$ cat src/rtl/mem_serial_ctrl.sv
// -----------------------------------------------------------------------------
// mem_serial_ctrl
//
// Purpose:
//   Sequences the byte-memory -> bit-serial path. A start request captures a
//   first address and a byte count. The controller then fetches each byte from
//   an asynchronous-read memory and shifts it out LSB first, one bit per clock.
//   Status is reported on valid/busy/done.
//
// Optional feature (macro SER_PARITY_EN):
//   When defined, every byte is followed by one extra serial cycle that carries
//   even parity (^byte). A byte then takes 2+DATA_W cycles instead of 1+DATA_W.
//
// Ports:
//   clk        in   rising-edge clock
//   clear      in   synchronous active-high reset; overrides every other input
//   start      in   transfer request, sampled only in IDLE
//   start_addr in   first byte address, captured together with start
//   count      in   number of bytes (0 = none; anything above 2**ADDR_W saturates)
//   mem_data   in   combinational read data for mem_addr
//   mem_addr   out  memory address
//   mem_rd     out  read strobe, high in FETCH
//   ser_out    out  serial data bit (0 whenever ser_valid is low)
//   ser_valid  out  ser_out carries a real bit this cycle
//   busy       out  high in every state except IDLE
//   done       out  one-cycle completion pulse
//
// States:
//   state  | meaning
//   IDLE   | waiting for start
//   FETCH  | present address, load the read data into the shift register
//   SHIFT  | emit one bit per cycle (data bits, then parity if enabled)
//   DONE   | one-cycle completion pulse, then back to IDLE
// -----------------------------------------------------------------------------
module mem_serial_ctrl #(
  parameter int ADDR_W = 4,
  parameter int DATA_W = 8
) (
  input  logic              clk,
  input  logic              clear,
  input  logic              start,
  input  logic [ADDR_W-1:0] start_addr,
  input  logic [ADDR_W:0]   count,
  input  logic [DATA_W-1:0] mem_data,
  output logic [ADDR_W-1:0] mem_addr,
  output logic              mem_rd,
  output logic              ser_out,
  output logic              ser_valid,
  output logic              busy,
  output logic              done
);

  localparam int DEPTH = 2 ** ADDR_W;
  // The bit counter has to reach DATA_W when the parity slot is enabled.
  localparam int BIT_W = $clog2(DATA_W + 1);

`ifdef SER_PARITY_EN
  localparam logic [BIT_W-1:0] LAST_BIT = BIT_W'(DATA_W);
`else
  localparam logic [BIT_W-1:0] LAST_BIT = BIT_W'(DATA_W - 1);
`endif

  typedef enum logic [1:0] {
    S_IDLE  = 2'd0,
    S_FETCH = 2'd1,
    S_SHIFT = 2'd2,
    S_DONE  = 2'd3
  } state_t;

  state_t            state;
  state_t            state_next;
  logic [ADDR_W-1:0] addr_q;
  logic [ADDR_W:0]   bytes_left;
  logic [BIT_W-1:0]  bit_cnt;
  logic [DATA_W-1:0] shift_q;
  logic [ADDR_W:0]   count_sat;
  logic              last_bit;
  logic              cur_bit;

`ifdef SER_PARITY_EN
  logic              parity_q;
`endif

  // Requests larger than the memory are clipped to one full pass.
  assign count_sat = (count > (ADDR_W + 1)'(DEPTH)) ? (ADDR_W + 1)'(DEPTH) : count;
  assign last_bit  = (bit_cnt == LAST_BIT);

  // The shift register moves right each SHIFT cycle, so bit 0 is always the
  // current data bit; in the parity slot the stored parity is shown instead.
`ifdef SER_PARITY_EN
  assign cur_bit = (bit_cnt == BIT_W'(DATA_W)) ? parity_q : shift_q[0];
`else
  assign cur_bit = shift_q[0];
`endif

  // State register
  always_ff @(posedge clk) begin
    if (clear) begin
      state <= S_IDLE;
    end else begin
      state <= state_next;
    end
  end

  // Next-state logic
  always_comb begin
    state_next = state;
    unique case (state)
      S_IDLE: begin
        if (start) begin
          state_next = (count == '0) ? S_DONE : S_FETCH;
        end
      end
      S_FETCH: state_next = S_SHIFT;
      S_SHIFT: begin
        if (last_bit) begin
          state_next = (bytes_left != '0) ? S_FETCH : S_DONE;
        end
      end
      S_DONE:  state_next = S_IDLE;
      default: state_next = S_IDLE;
    endcase
  end

  // Datapath: address, byte/bit counters, shift register.
  // bytes_left is decremented on each fetch, so at the last bit of a byte it
  // already says whether another byte follows.
  always_ff @(posedge clk) begin
    if (clear) begin
      addr_q     <= '0;
      bytes_left <= '0;
      bit_cnt    <= '0;
      shift_q    <= '0;
`ifdef SER_PARITY_EN
      parity_q   <= 1'b0;
`endif
    end else begin
      unique case (state)
        S_IDLE: begin
          if (start) begin
            addr_q     <= start_addr;
            bytes_left <= count_sat;
          end
        end
        S_FETCH: begin
          shift_q    <= mem_data;
          bit_cnt    <= '0;
          bytes_left <= bytes_left - 1'b1;
`ifdef SER_PARITY_EN
          parity_q   <= ^mem_data;
`endif
        end
        S_SHIFT: begin
          shift_q <= shift_q >> 1;
          if (last_bit) begin
            bit_cnt <= '0;
            if (bytes_left != '0) begin
              addr_q <= addr_q + 1'b1;   // wraps modulo DEPTH
            end
          end else begin
            bit_cnt <= bit_cnt + 1'b1;
          end
        end
        default: begin
        end
      endcase
    end
  end

  // Outputs are decodes of registered state only; start has no path here.
  assign mem_addr = addr_q;

  always_comb begin
    mem_rd    = 1'b0;
    ser_valid = 1'b0;
    ser_out   = 1'b0;
    busy      = 1'b0;
    done      = 1'b0;
    unique case (state)
      S_IDLE: begin
      end
      S_FETCH: begin
        mem_rd = 1'b1;
        busy   = 1'b1;
      end
      S_SHIFT: begin
        ser_valid = 1'b1;
        ser_out   = cur_bit;
        busy      = 1'b1;
      end
      S_DONE: begin
        done = 1'b1;
        busy = 1'b1;
      end
      default: begin
      end
    endcase
  end

endmodule
$ cat config.mk
export PLATFORM = ihp-sg13g2
export DESIGN_NAME = mem_serial_ctrl
export DESIGN_NICKNAME = d
export VERILOG_FILES = /design/src/rtl/mem_serial_ctrl.sv
export SDC_FILE = /design/constraint.sdc
export NUM_CORES = 1
export LEC_CHECK = 0
export ABC_AREA = 1
export BUFFER_PORTS_ARGS = -buffer_cell sg13g2_buf_4
export CAP_MARGIN = 15
export CELL_PAD_IN_SITES_DETAIL_PLACEMENT = 1
export CELL_PAD_IN_SITES_GLOBAL_PLACEMENT = 1
export CORE_MARGIN = 17
export CORE_UTILIZATION = 42
export DETAILED_ROUTE_END_ITERATION = 7
export PLACE_DENSITY_LB_ADDON = 0.1
export SLEW_MARGIN = 0
export SYNTH_ARGS = -nofsm -noshare
export SYNTH_HDL_FRONTEND = slang
export SYNTH_SLANG_ARGS = --single-unit
export TNS_END_PERCENT = 5
$ cat constraint.sdc
create_clock -name clk -period 1.1 [get_ports clk]
set_input_delay 0.275 -clock clk [delete_from_list [all_inputs] [get_ports clk]]
set_output_delay 0.275 -clock clk [all_outputs]
set_load 0.01 [all_outputs]
Yosys cells after proc, flatten, opt, wreduce, memory -nomap -nowiden:

Index checks and enable logic that the tools add are counted.

* input port bits: 20
* output and inout bits: 9
* logic and storage cells: 46
* register bits: 23

* muxes and demuxes: 20
* equal/unequal tests: 7
* reductions and logical operators: 10
* add/sub/neg operators: 3
* order comparisons: 1

Operators with widths (number)
* $mux W4: 4
* $pmux W4 S2: 2
* $pmux W8 S2: 1
* $mux W5: 2
* $pmux W5 S2: 1
* $add A4 B1 Y4 const B: 2
* $mux W2: 4
* $pmux W2 S4: 1
* $ne A2 B2 Y1 const B: 3
* $reduce_bool A2 Y1: 3
* $gt A5 B5 Y1 const B: 1
* $logic_not A5 Y1: 1
* $mux W1: 5
* $reduce_bool A5 Y1: 1
* $sub A5 B1 Y5 const B: 1
* $eq A2 B2 Y1 const B: 2
* $eq A4 B3 Y1 const B: 1
* $reduce_and A2 Y1: 2
* $reduce_and A4 Y1: 1
* $reduce_or A3 Y1: 1
* $eq A2 B1 Y1 const B: 1
* $logic_not A2 Y1: 1

Logic depth before layout (Yosys ltp):

Gate-level depths: netlist of the first run.

* word-level depth: 4
* depth in mapped cells: 9
* gate-level depth less buffers: 9

Worst setup path before layout of the first run:

No wires, ideal clock.

* path kind: reg-to-reg
* from: register state[1]
* to: register addr_q[3] (netlist: mem_addr[3])
* buffers on the path: 1
* library setup time: 0.117 ns
* stages on the path, launching flop included: 9
* required time: 0.983 ns
* arrival time: 0.829 ns
* setup slack: 0.154 ns
* clock period less this slack: 0.946 ns
* cell sequence: dfrbpq_1 -> inv_1 -> nor2_2 -> buf_8 -> nand2_1 -> o21ai_1 -> nand3_1 -> nand2_1 -> nor2_1

* word-level cells in the longest chain between the ends: 3
* elaborated cells on any way between the ends: 8
* those cells by class: eq/ne (4); mux (1); reduce/logical (3)

RTL lines
* from (decl): line 70 `state_t state;`
* from (signal assigned): line 101 `state <= state_next;`
* $eq A2 B2 Y1 / $logic_not A2 Y1 (equally long branches): line 138 `unique case (state)`
* $ne A2 B2 Y1 (no line) / $reduce_bool A2 Y1 (equally long branches)
* $reduce_and A4 Y1 (no line)
* to (signal assigned): line 141 `addr_q <= start_addr;`
* to (signal assigned): line 158 `addr_q <= addr_q + 1'b1;`
* to (decl): line 72 `logic [ADDR_W-1:0] addr_q;`

Parallel ways exist; a longest one is shown, timed or not.
A chain may end at the register's enable or synchronous reset.

Final worst setup path of the first run:

* from: register state[1]
* to: register addr_q[1] (netlist: mem_addr[1])

Same word-level chain as after synthesis.

==> metrics.txt, run 1 <==
Worst setup SP type=register; clk sinks=23; top fanout value on the critical path=7; Crit path max-delay family=simple AND/OR/NAND/NOR gates; Setup Skew=0.00337 ns; Row Count=19; antenna cell count=0; CTS Buf Count=5; CP Buf/Inv Count=2; width of the die=109 µm; min Tclk post-route=1.09 ns; Via density=5.54; Cell Area, Placed=0.00296 mm²; first-pass GRT wire length=8.61 mm; post-synthesis mux area share=0%; largest net degree at the start of global routing=9; global route overflow=0; Worst Path Required=1.18 ns; antenna violations before repair=0; Die ar.=0.0118 mm²; Core ar.=0.00531 mm²; Synth cell types=23; Max Cap Viol=0; Pre-antenna DRT Iters=4; Routed WL=5.50 mm; Yosys reg bits=23; P&R area growth vs syn=38.0%; Tcrit/Tclk final=98.9%; Die H=109 µm; top cell type by total area after synthesis=dfrbpq_1; storage element area=0.00113 mm²; H-tree depth=2; HPWL after DPL=4.19 mm; clock latency on the worst-skew pair=0.19 ns; Crit. End Element=register; most frequent cells in the layout=buf_4, nor2_1, tiehi, buf_1; commonest non-fill, non-tap cell in the layout=buf_4; Setup WS pre-CTS=0.000801 ns; vias in the first global route=1,342; number of fillers in the final layout=382; Tightest Hold Check Type=input pin to register; WL/cell=23.0 µm; WP data arrival=1.17 ns; Final GP Congestion=0.480; Tap Cells=0; max-fanout violation count=0; initial core utilization=44.0%; final core utilization=60.7%; status=completed; fin area=0.00322 mm²; Worst path max stage delay=0.24 ns; Worst-Margin Slew=0.219 ns; RSZ-0062 raised after global routing=yes; post-synthesis xor/xnor area fraction=1.24%; Main synth FF type=dfrbpq_1; leakage=0.122 µW; Max VDD drop=4770 µV; f_max=0.920 GHz; simple-gate share of the synthesized area=27.4%; Hold Buf Count CTS=0; top cell type's share of synthesized area=48.3%; share of layout cells above drive strength 1=23.8%; Reg clk slew, reported paths=0.05 ns; largest family of logic cells by synthesized area=simple AND/OR/NAND/NOR gates; setup ws final=0.0125 ns; Synth Warn #=1; area occupied by multi-input gates=0.00108 mm²; mapped cell area=0.00234 mm²; Slew Limit Fails=0; GRT Util Overall=6.49%; post-synthesis compound-gate area fraction=17.2%; sequential area share after synthesis=48.3%; worst-path cell chain=inv_2 > buf_1 > nand3b_1 > nand2_1 > nor3_1 > nand3_1 > nand2_1 > nor2_1; port bufs=28; pwr dens=793 mW/mm²; DRC viols=0; CP most frequent cell=nand2_1; Syn Area/Cell=14.6 µm²; Net count, final=260; final setup violation count=0; worst setup path class=register to register; Final ANT Viol Nets=0; Iter 0 DRT Violations=63; Slew Limit Headroom=91.3%; DR vias=1,325; Root Driver=buf_4; Fin. Hold Viols=0; CTS Buffer Depth=2; post-synthesis instance total=160; CP max stage cell=dfrbpq_2; CTS tree=done; io pins=29; ranking of synthesized cells by area=dfrbpq_1, nor2_1, nand2_1
[kinds of logic after synthesis]
kind of cell	count (synthesis)
and+or+nand+nor	77
other	1
xor gates and xnor gates	2
buffers and inverters	18
AOI/OAI and AO/OA	39
DFF	23
[sequential cells by signal, summed over array words and instances, names as in the netlist]
register and count:
bit_cnt 4, bytes_left 5, mem_addr 4, shift_q 8, state 2
[cell type report]
| cell class | count | share of cell area, % |
|---|---|---|
| inverters | 13 | 2.53 |
| clock buffers | 5 | 2.25 |
| multi-input cells | 118 | 33.6 |
| tie cells | 23 | 5.18 |
| clock inverters | 1 | 0.169 |
| flip-flops and latches | 23 | 35.2 |
| repair buffers | 56 | 21.1 |
[stage by stage]
| step | instances | hold WS [ns] | setup TNS (ns) | power [µW] |
|---|---|---|---|---|
| 2_1_floorplan | 182 | 0.266 | 0 | 1800 |
| 3_3_place_gp | 218 | 0.293 | 0 | 2050 |
| 3_5_place_dp | 218 | 0.297 | 0 | 2090 |
| 4_1_cts | 224 | 0.235 | 0 | 2470 |
| 5_1_grt | 239 | 0.223 | -0.351 | 2710 |
| 6_report | 239 | 0.242 | 0 | 2560 |
[what timing repair did]
action	CTS	global route
pin swaps	0	9
endpoints found under the setup margin	7	12
setup buffers	0	15
resized for setup	5	11
[synthesized netlist by cell type, types with 4 or more instances]
| cell type | instances |
|---|---|
| a21oi_1 | 15 |
| nand2_1 | 21 |
| a221oi_1 | 6 |
| nor2_2 | 4 |
| inv_1 | 11 |
| nand3_1 | 6 |
| o21ai_1 | 10 |
| nor2_1 | 24 |
| a22oi_1 | 8 |
| nor3_1 | 6 |
| nand2b_1 | 4 |
| dfrbpq_1 | 23 |
| nor2b_1 | 8 |
[metal layers]
layer / wire [µm] / track usage [%] / up-vias / share of wire, %
Metal1: - / - / 703 / -
Metal2: 3100 / 17.9 / 598 / 56
Metal3: 2270 / 9.25 / 24 / 41
Metal4: 136 / 0 / 0 / 2.5
Metal5: 0 / 0 / - / 0
[where the power goes]
| part | switching (µW) | internal [µW] |
|---|---|---|
| Clock | 189 | 171 |
| Combinational | 419 | 377 |
| Sequential | 81.1 | 1320 |
| Total | 688 | 1870 |
[worst paths after layout]
check	start	endpoint	slack, ns	depth (start not counted)
min	clear	bytes_left[4]$_SDFFE_PP0P_	0.24	2
min reg2reg	shift_q[2]$_SDFFE_PP0P_	shift_q[2]$_SDFFE_PP0P_	0.31	2
max	state[1]$_SDFFE_PP0P_	mem_addr[1]$_SDFFE_PP0P_	0.01	8
max reg2reg	state[1]$_SDFFE_PP0P_	mem_addr[1]$_SDFFE_PP0P_	0.01	8
Power figures use the tool's default switching activity.
==> inputs of run 2 (changes only) <==
- CORE_UTILIZATION: 42 -> 45
- clock period: 1.1 -> 1.37 ns (I/O delays scaled with it)
==> metrics.txt, run 2 (synthesis results as in run 1) <==
status=completed (unchanged); commonest non-fill, non-tap cell in the layout=buf_4 (unchanged); top flop regs=shift_q x8, bytes_left x5 (unchanged); Worst Reg-to-Reg Cells=8 (unchanged); Root Driver=buf_4 (unchanged); most frequent cells in the layout=buf_4, nor2_1, tiehi, dfrbpq_1, nand2_1 (was buf_4, nor2_1, tiehi, buf_1); global route overflow=0 (unchanged); Die ar.=0.0112 mm² (was 0.0118 mm²); P&R area growth vs syn=29.3% (was 38.0%); storage element area=0.00113 mm² (about the same); Die H=106 µm (was 109 µm); worst-path cell chain=inv_1 > nor2_2 > buf_2 > buf_4 (was inv_2 > buf_1 > nand3b_1 > nand2_1 > nor3_1 > nand3_1 > nand2_1 > nor2_1); CP Buf/Inv Count=3 (was 2); WP data arrival=0.91 ns (was 1.17 ns); CP Depth=4 (was 8); Tightest Hold Check Type=input pin to register (unchanged); sequential fraction of design power=57.4% (was 54.8%); Final GP Congestion=0.492 (was 0.480); share of layout cells above drive strength 1=19.2% (was 23.8%); min Tclk post-route=1.25 ns; H-tree depth=2 (unchanged); Via density=5.70 (was 5.54); CP max stage cell=dfrbpq_2 (unchanged); critical path endpoint=ser_valid (was mem_addr[1]$_SDFFE_PP0P_); worst r2r dst=shift_q[6]$_SDFFE_PP0P_ (was mem_addr[1]$_SDFFE_PP0P_); Row Count=18 (was 19); Final ANT Viol Nets=0 (unchanged); Tap Cells=0 (unchanged); setup_tns=0 ns (unchanged); antenna violations before repair=0 (unchanged); Max Cap Viol=0 (unchanged); clk sinks=23 (unchanged); io pins=29 (unchanged); r2r startpoint=state[1]$_SDFFE_PP0P_ (unchanged); WL/cell=23.4 µm (was 23.0 µm); Pre-antenna DRT Iters=4 (unchanged); Pwr Total=1950 µW (was 2560 µW); leakage=0.105 µW (was 0.122 µW); reg2reg setup slack=0.17 ns (was 0.01 ns); RSZ-0062 raised after global routing=no (was yes); Crit. End Element=primary output (was register); Core ar.=0.00487 mm² (was 0.00531 mm²); Comb pwr share=27.6% (was 31.1%); Slew Limit Headroom=89.1% (was 91.3%); CTS Buf Count=5 (unchanged); number of fillers in the final layout=347 (was 382); Net count, final=245 (was 260); final setup violation count=0 (unchanged); DRC viols=0 (unchanged); Max VDD drop=2710 µV (was 4770 µV); CTS tree=done (unchanged); switching fraction of total power=27.0% (was 26.9%); pwr dens=646 mW/mm² (was 793 mW/mm²); top fanout value on the critical path=7 (unchanged); Worst-Margin Slew=0.272 ns (was 0.219 ns); number of flip-flops in the largest register=8 (unchanged); Tcrit/Tclk final=91.2%; port bufs=28 (unchanged); width of the die=106 µm (was 109 µm); DR vias=1,277 (was 1,325); Fin. Hold Viols=0 (unchanged); Crit path max-delay family=buffers and inverters (was simple AND/OR/NAND/NOR gates); Worst Setup SP=state[1]$_SDFFE_PP0P_ (unchanged); Worst path max stage delay=0.24 ns (about the same); Most flops, register=shift_q (unchanged); Net Sw Power=527 µW (was 688 µW); largest net degree at the start of global routing=9 (unchanged); clock latency on the worst-skew pair=0.19 ns (about the same); GRT Util Overall=7.09% (was 6.49%); Setup WS pre-CTS=0.225 ns (was 0.000801 ns); Hold Buf Count CTS=0 (unchanged); Iter 0 DRT Violations=91 (was 63); antenna cell count=0 (unchanged); max-fanout violation count=0 (unchanged); Routed WL=5.24 mm (was 5.50 mm); CTS Buffer Depth=2 (unchanged); f_max=0.800 GHz; Internal=1420 µW (was 1870 µW); setup ws final=0.120 ns (was 0.0125 ns); first-pass GRT wire length=8.64 mm (was 8.61 mm); Worst setup SP type=register (unchanged); initial core utilization=48.0% (was 44.0%); Slew Limit Fails=0 (unchanged); Reg clk slew, reported paths=0.05 ns (about the same); HPWL after DPL=4.18 mm (was 4.19 mm); worst setup path class=register to primary output (was register to register); Worst Path Required=1.03 ns (was 1.18 ns); vias in the first global route=1,371 (was 1,342); area occupied by multi-input gates=0.00107 mm² (was 0.00108 mm²); clock network power share=15.0% (was 14.1%); Setup Skew=0.00202 ns (was 0.00337 ns)
[run 2: changes by cell type in the layout (fill, tap and decap cells not counted), moves of 3 or more]
cell      change
buf_8         -4
buf_1        -10
dfrbpq_1      +3
dfrbpq_2      -3
[run 2: metal layers]
metal / up-vias / wire length (µm) / GRT usage [%]
Metal1: 668 / - / -
Metal2: 587 / 2930 / 18.6
Metal3: 20 / 2180 / 10.7
Metal4: 2 / 118 / 0.0437
Metal5: - / 1 / 0
[run 2: power by group through the flow]
stage | Clock [µW] | Combinational, µW | Sequential (µW)
final | 292 | 538 | 1120
after global routing | 326 | 604 | 1130
after CTS | 298 | 526 | 1120
after detailed placement | 0 | 521 | 1130
after global placement | 0 | 493 | 1120
after floorplan | 0 | 329 | 1120
[run 2: what timing repair did]
| action | 4_1_cts | 5_1_grt |
|---|---|---|
| gates resized for setup | 0 | 1 |
| setup buffers | 0 | 4 |
| endpoints found under the setup margin | 0 | 1 |
[run 2: how the worst min path moves through the flow]
| stage | slack (ns) | cells after the start | from | to |
|---|---|---|---|---|
| after floorplan | 0.27 | 2 | bit_cnt[3]$_SDFFE_PP0P_ | bit_cnt[3]$_SDFFE_PP0P_ |
| after global placement | 0.29 | 2 | bit_cnt[3]$_SDFFE_PP0P_ | bit_cnt[3]$_SDFFE_PP0P_ |
| after detailed placement | 0.30 | 2 | shift_q[2]$_SDFFE_PP0P_ | shift_q[2]$_SDFFE_PP0P_ |
| after CTS | 0.31 | 2 | clear | bytes_left[4]$_SDFFE_PP0P_ |
| after global routing | 0.30 | 2 | clear | bytes_left[4]$_SDFFE_PP0P_ |
| final | 0.31 | 2 | clear | bytes_left[4]$_SDFFE_PP0P_ |
[run 2: per-stage QoR]
step                utilization [%]  std cells  hold WS (ns)  instance area [µm²]
floorplan                         -        182         0.266                 2490
global placement               59.8        214         0.289                 2910
detailed placement             59.8        214         0.298                 2910
CTS                            61.4        220         0.310                 2990
global route                   62.0        224         0.304                 3020
finish                         62.0        224         0.315                 3020
[run 2: cell type report]
cell class | instances | area share (%)
Sequential cell | 23 | 37.4
Inverter | 13 | 2.46
Clock buffer | 5 | 2.40
Multi-Input combinational cell | 118 | 35.4
Timing Repair Buffer | 41 | 16.6
Clock inverter | 1 | 0.180
Tie cell | 23 | 5.53
==> inputs of run 3 (changes only) <==
- ABC_AREA: 1 -> default
- CAP_MARGIN: 15 -> 20
- CORE_UTILIZATION: 45 -> 48
==> metrics.txt, run 3 <==
Tap Cells=0 (unchanged); Net count, final=273 (was 245); Yosys reg bits=23 (unchanged); Root Driver=buf_4 (unchanged); final core utilization=62.5% (was 62.0%); Row Count=19 (was 18); Metal4 usage=0.0782% (was 0.0437%); Net Sw Power=429 µW (was 527 µW); HPWL after DPL=4.74 mm (was 4.18 mm); number of flip-flops in the largest register=8 (unchanged); switching fraction of total power=24.2% (was 27.0%); mapped cell area=0.00284 mm² (was 0.00234 mm²); Internal=1340 µW (was 1420 µW); Pre-antenna DRT Iters=4 (unchanged); clock network power share=16.3% (was 15.0%); post-synthesis instance total=194 (was 160); sequential fraction of design power=60.6% (was 57.4%); Slew Limit Fails=0 (unchanged); Worst path max stage delay=0.24 ns (about the same); Tightest Hold Check Type=register to register (was input pin to register); port bufs=28 (unchanged); CTS tree=done (unchanged); Worst setup SP type=register (unchanged); Worst Setup SP=state[1]$_SDFFE_PP0P_ (unchanged); Routed WL=6.08 mm (was 5.24 mm); WP data arrival=0.94 ns (was 0.91 ns); Crit path max-delay family=buffers and inverters (unchanged); r2r startpoint=bit_cnt[0]$_SDFFE_PP0P_ (was state[1]$_SDFFE_PP0P_); GRT Util Overall=7.19% (was 7.09%); top cell type's share of synthesized area=39.7% (was 48.3%); vias in the first global route=1,625 (was 1,371); commonest non-fill, non-tap cell in the layout=buf_4 (unchanged); synth cell count leaders=nor2_1, dfrbpq_1, a21oi_1 (was nor2_1, dfrbpq_1, nand2_1); Final GP Congestion=0.473 (was 0.492); Metal2 global-route usage=19.4% (was 18.6%); count leader, synth=nor2_1 (unchanged); Metal3 Use GR=10.4% (was 10.7%); worst hold start=bit_cnt[3]$_SDFFE_PP0P_ (was clear); most frequent cells in the layout=buf_4, nor2_1, tiehi, dfrbpq_1, a21oi_1 (was buf_4, nor2_1, tiehi, dfrbpq_1, nand2_1); Die ar.=0.0123 mm² (was 0.0112 mm²); width of the die=111 µm (was 106 µm); Main synth FF type=dfrbpq_1 (unchanged); WL/cell=24.1 µm (was 23.4 µm); top cell type by total area after synthesis=dfrbpq_1 (unchanged); final setup violation count=0 (unchanged); antenna cell count=0 (unchanged); top fanout value on the critical path=8 (was 7); max-fanout violation count=0 (unchanged); Most flops, register=shift_q (unchanged); initial core utilization=51.7% (was 48.0%); Die H=111 µm (was 106 µm); Iter 0 DRT Violations=76 (was 91); Crit. End Element=primary output (unchanged); Max Cap Viol=0 (unchanged); grt peak-use layer=Metal2 (unchanged); CP most frequent cell=buf_4; ranking of synthesized cells by area=dfrbpq_1, mux2_1, nor2_1 (was dfrbpq_1, nor2_1, nand2_1); Post-CTS Setup Inserts=0 (unchanged); share of layout cells above drive strength 1=16.3% (was 19.2%); status=completed (unchanged); RSZ-0062 raised after global routing=no (unchanged); Synth cell types=29 (was 23); f_max=0.778 GHz (was 0.800 GHz); global route overflow=0 (unchanged); antenna violations before repair=0 (unchanged); Setup Skew=0.00201 ns (was 0.00202 ns); Core ar.=0.00548 mm² (was 0.00487 mm²); min Tclk post-route=1.29 ns (was 1.25 ns); Worst Path Required=1.03 ns (about the same); DRC viols=0 (unchanged); Slew Limit Headroom=89.6% (was 89.1%); CTS Buffer Depth=2 (unchanged); Worst-Margin Slew=0.261 ns (was 0.272 ns); clock latency on the worst-skew pair=0.19 ns (about the same); worst setup path class=register to primary output (unchanged); io pins=29 (unchanged); area occupied by multi-input gates=0.00147 mm² (was 0.00107 mm²); P&R area growth vs syn=20.7% (was 29.3%); first-pass GRT wire length=10.1 mm (was 8.64 mm); setup_tns=0 ns (unchanged); sequential area share after synthesis=39.7% (was 48.3%); Via density=5.91 (was 5.70); Comb pwr share=23.0% (was 27.6%); top flop regs=shift_q x8, bytes_left x5 (unchanged); worst-path cell chain=buf_4 > nand2b_1 > inv_1 > and2_1 > buf_4 (was inv_1 > nor2_2 > buf_2 > buf_4); leakage=0.115 µW (was 0.105 µW); Synth Warn #=1 (unchanged); H-tree depth=2 (unchanged); Fin. Hold Viols=0 (unchanged); number of fillers in the final layout=402 (was 347); storage element area=0.00113 mm² (unchanged); DR vias=1,490 (was 1,277); CTS Buf Count=5 (unchanged); pwr dens=518 mW/mm² (was 646 mW/mm²); Reg clk slew, reported paths=0.05 ns (about the same); Syn Area/Cell=14.6 µm² (about the same); Final ANT Viol Nets=0 (unchanged); CP Buf/Inv Count=3 (unchanged); Max VDD drop=3600 µV (was 2710 µV); Tcrit/Tclk final=93.8% (was 91.2%); CP max stage cell=dfrbpq_2 (unchanged); largest net degree at the start of global routing=9 (unchanged); clk sinks=23 (unchanged)
[run 3: cell types whose count changed after synthesis, sizes merged, moves of 6 or more]
cell / previous run / this run
a21o: 0 / 6
buf: 5 / 12
mux2: 0 / 16
o21ai: 10 / 16
nor3: 7 / 14
nand2: 22 / 14
[run 3: cells by family (layout without fill, tap and decap cells)]
logic type                after synthesis  in the layout  share of synthesized area, %
AOI/OAI and AO/OA                      43             43                          15.0
xor gates and xnor gates                1              1                         0.512
buffers and inverters                  24             60                          8.25
DFF                                    23             23                          39.7
muxes                                  16             16                          10.3
other                                   1             23                         0.256
and+or+nand+nor                        86             86                          26.0
[run 3: area by class of cell]
type | count | share of cell area (%)
tie | 23 | 4.88
sequential | 23 | 33.0
timing repair buffer | 42 | 15.1
clock buffer | 5 | 2.12
clock inverter | 1 | 0.159
multi-input combinational | 146 | 42.9
inverter | 12 | 1.96
[run 3: power groups by stage]
| stage | clock network [µW] | logic, µW | registers [µW] |
|---|---|---|---|
| global placement | 0 | 379 | 1080 |
| CTS | 296 | 406 | 1070 |
| global route | 321 | 454 | 1080 |
| finish | 290 | 408 | 1080 |
| detailed placement | 0 | 401 | 1080 |
| floorplan | 0 | 287 | 1060 |
[run 3: layer usage]
metal	wire length [µm]	part of all wire (%)	up-vias
Metal1	-	-	779
Metal2	3470	57	678
Metal3	2470	41	33
Metal4	141	2.3	0
Metal5	0	0	-
[run 3: repair_timing]
item                       4_1_cts  5_1_grt
gates resized for setup          0        3
setup endpoints to repair        0        3
hold endpoints to repair         0        0
hold buffers                     0        0
[run 3: worst reg2reg max path, delay by kind of cell, from the launching register on]
kind,cells,stage delay [ns]
AO/OA/AOI/OAI,2,0.40
AND/OR/NAND/NOR,3,0.47
flip-flops,1,0.27
[run 3: final timing paths]
check	to	cells past startpoint	slack [ns]
setup reg to reg	mem_addr[0]$_SDFFE_PP0P_	5	0.12
hold reg to reg	bit_cnt[3]$_SDFFE_PP0P_	2	0.32
hold / removal	bit_cnt[3]$_SDFFE_PP0P_	2	0.32
setup / recovery	ser_out	5	0.08
[run 3: per-stage QoR]
step                      instances  cell area, µm²  total power, µW  hold slack [ns]  setup slack, ns
final                           252            3420             1770            0.316           0.0847
after global routing            252            3420             1860            0.320           0.0157
after CTS                       252            3410             1770            0.312          0.00346
after detailed placement        246            3340             1480            0.302            0.153
after global placement          246            3340             1460            0.294            0.206
after floorplan                 216            3000             1350            0.277            0.357
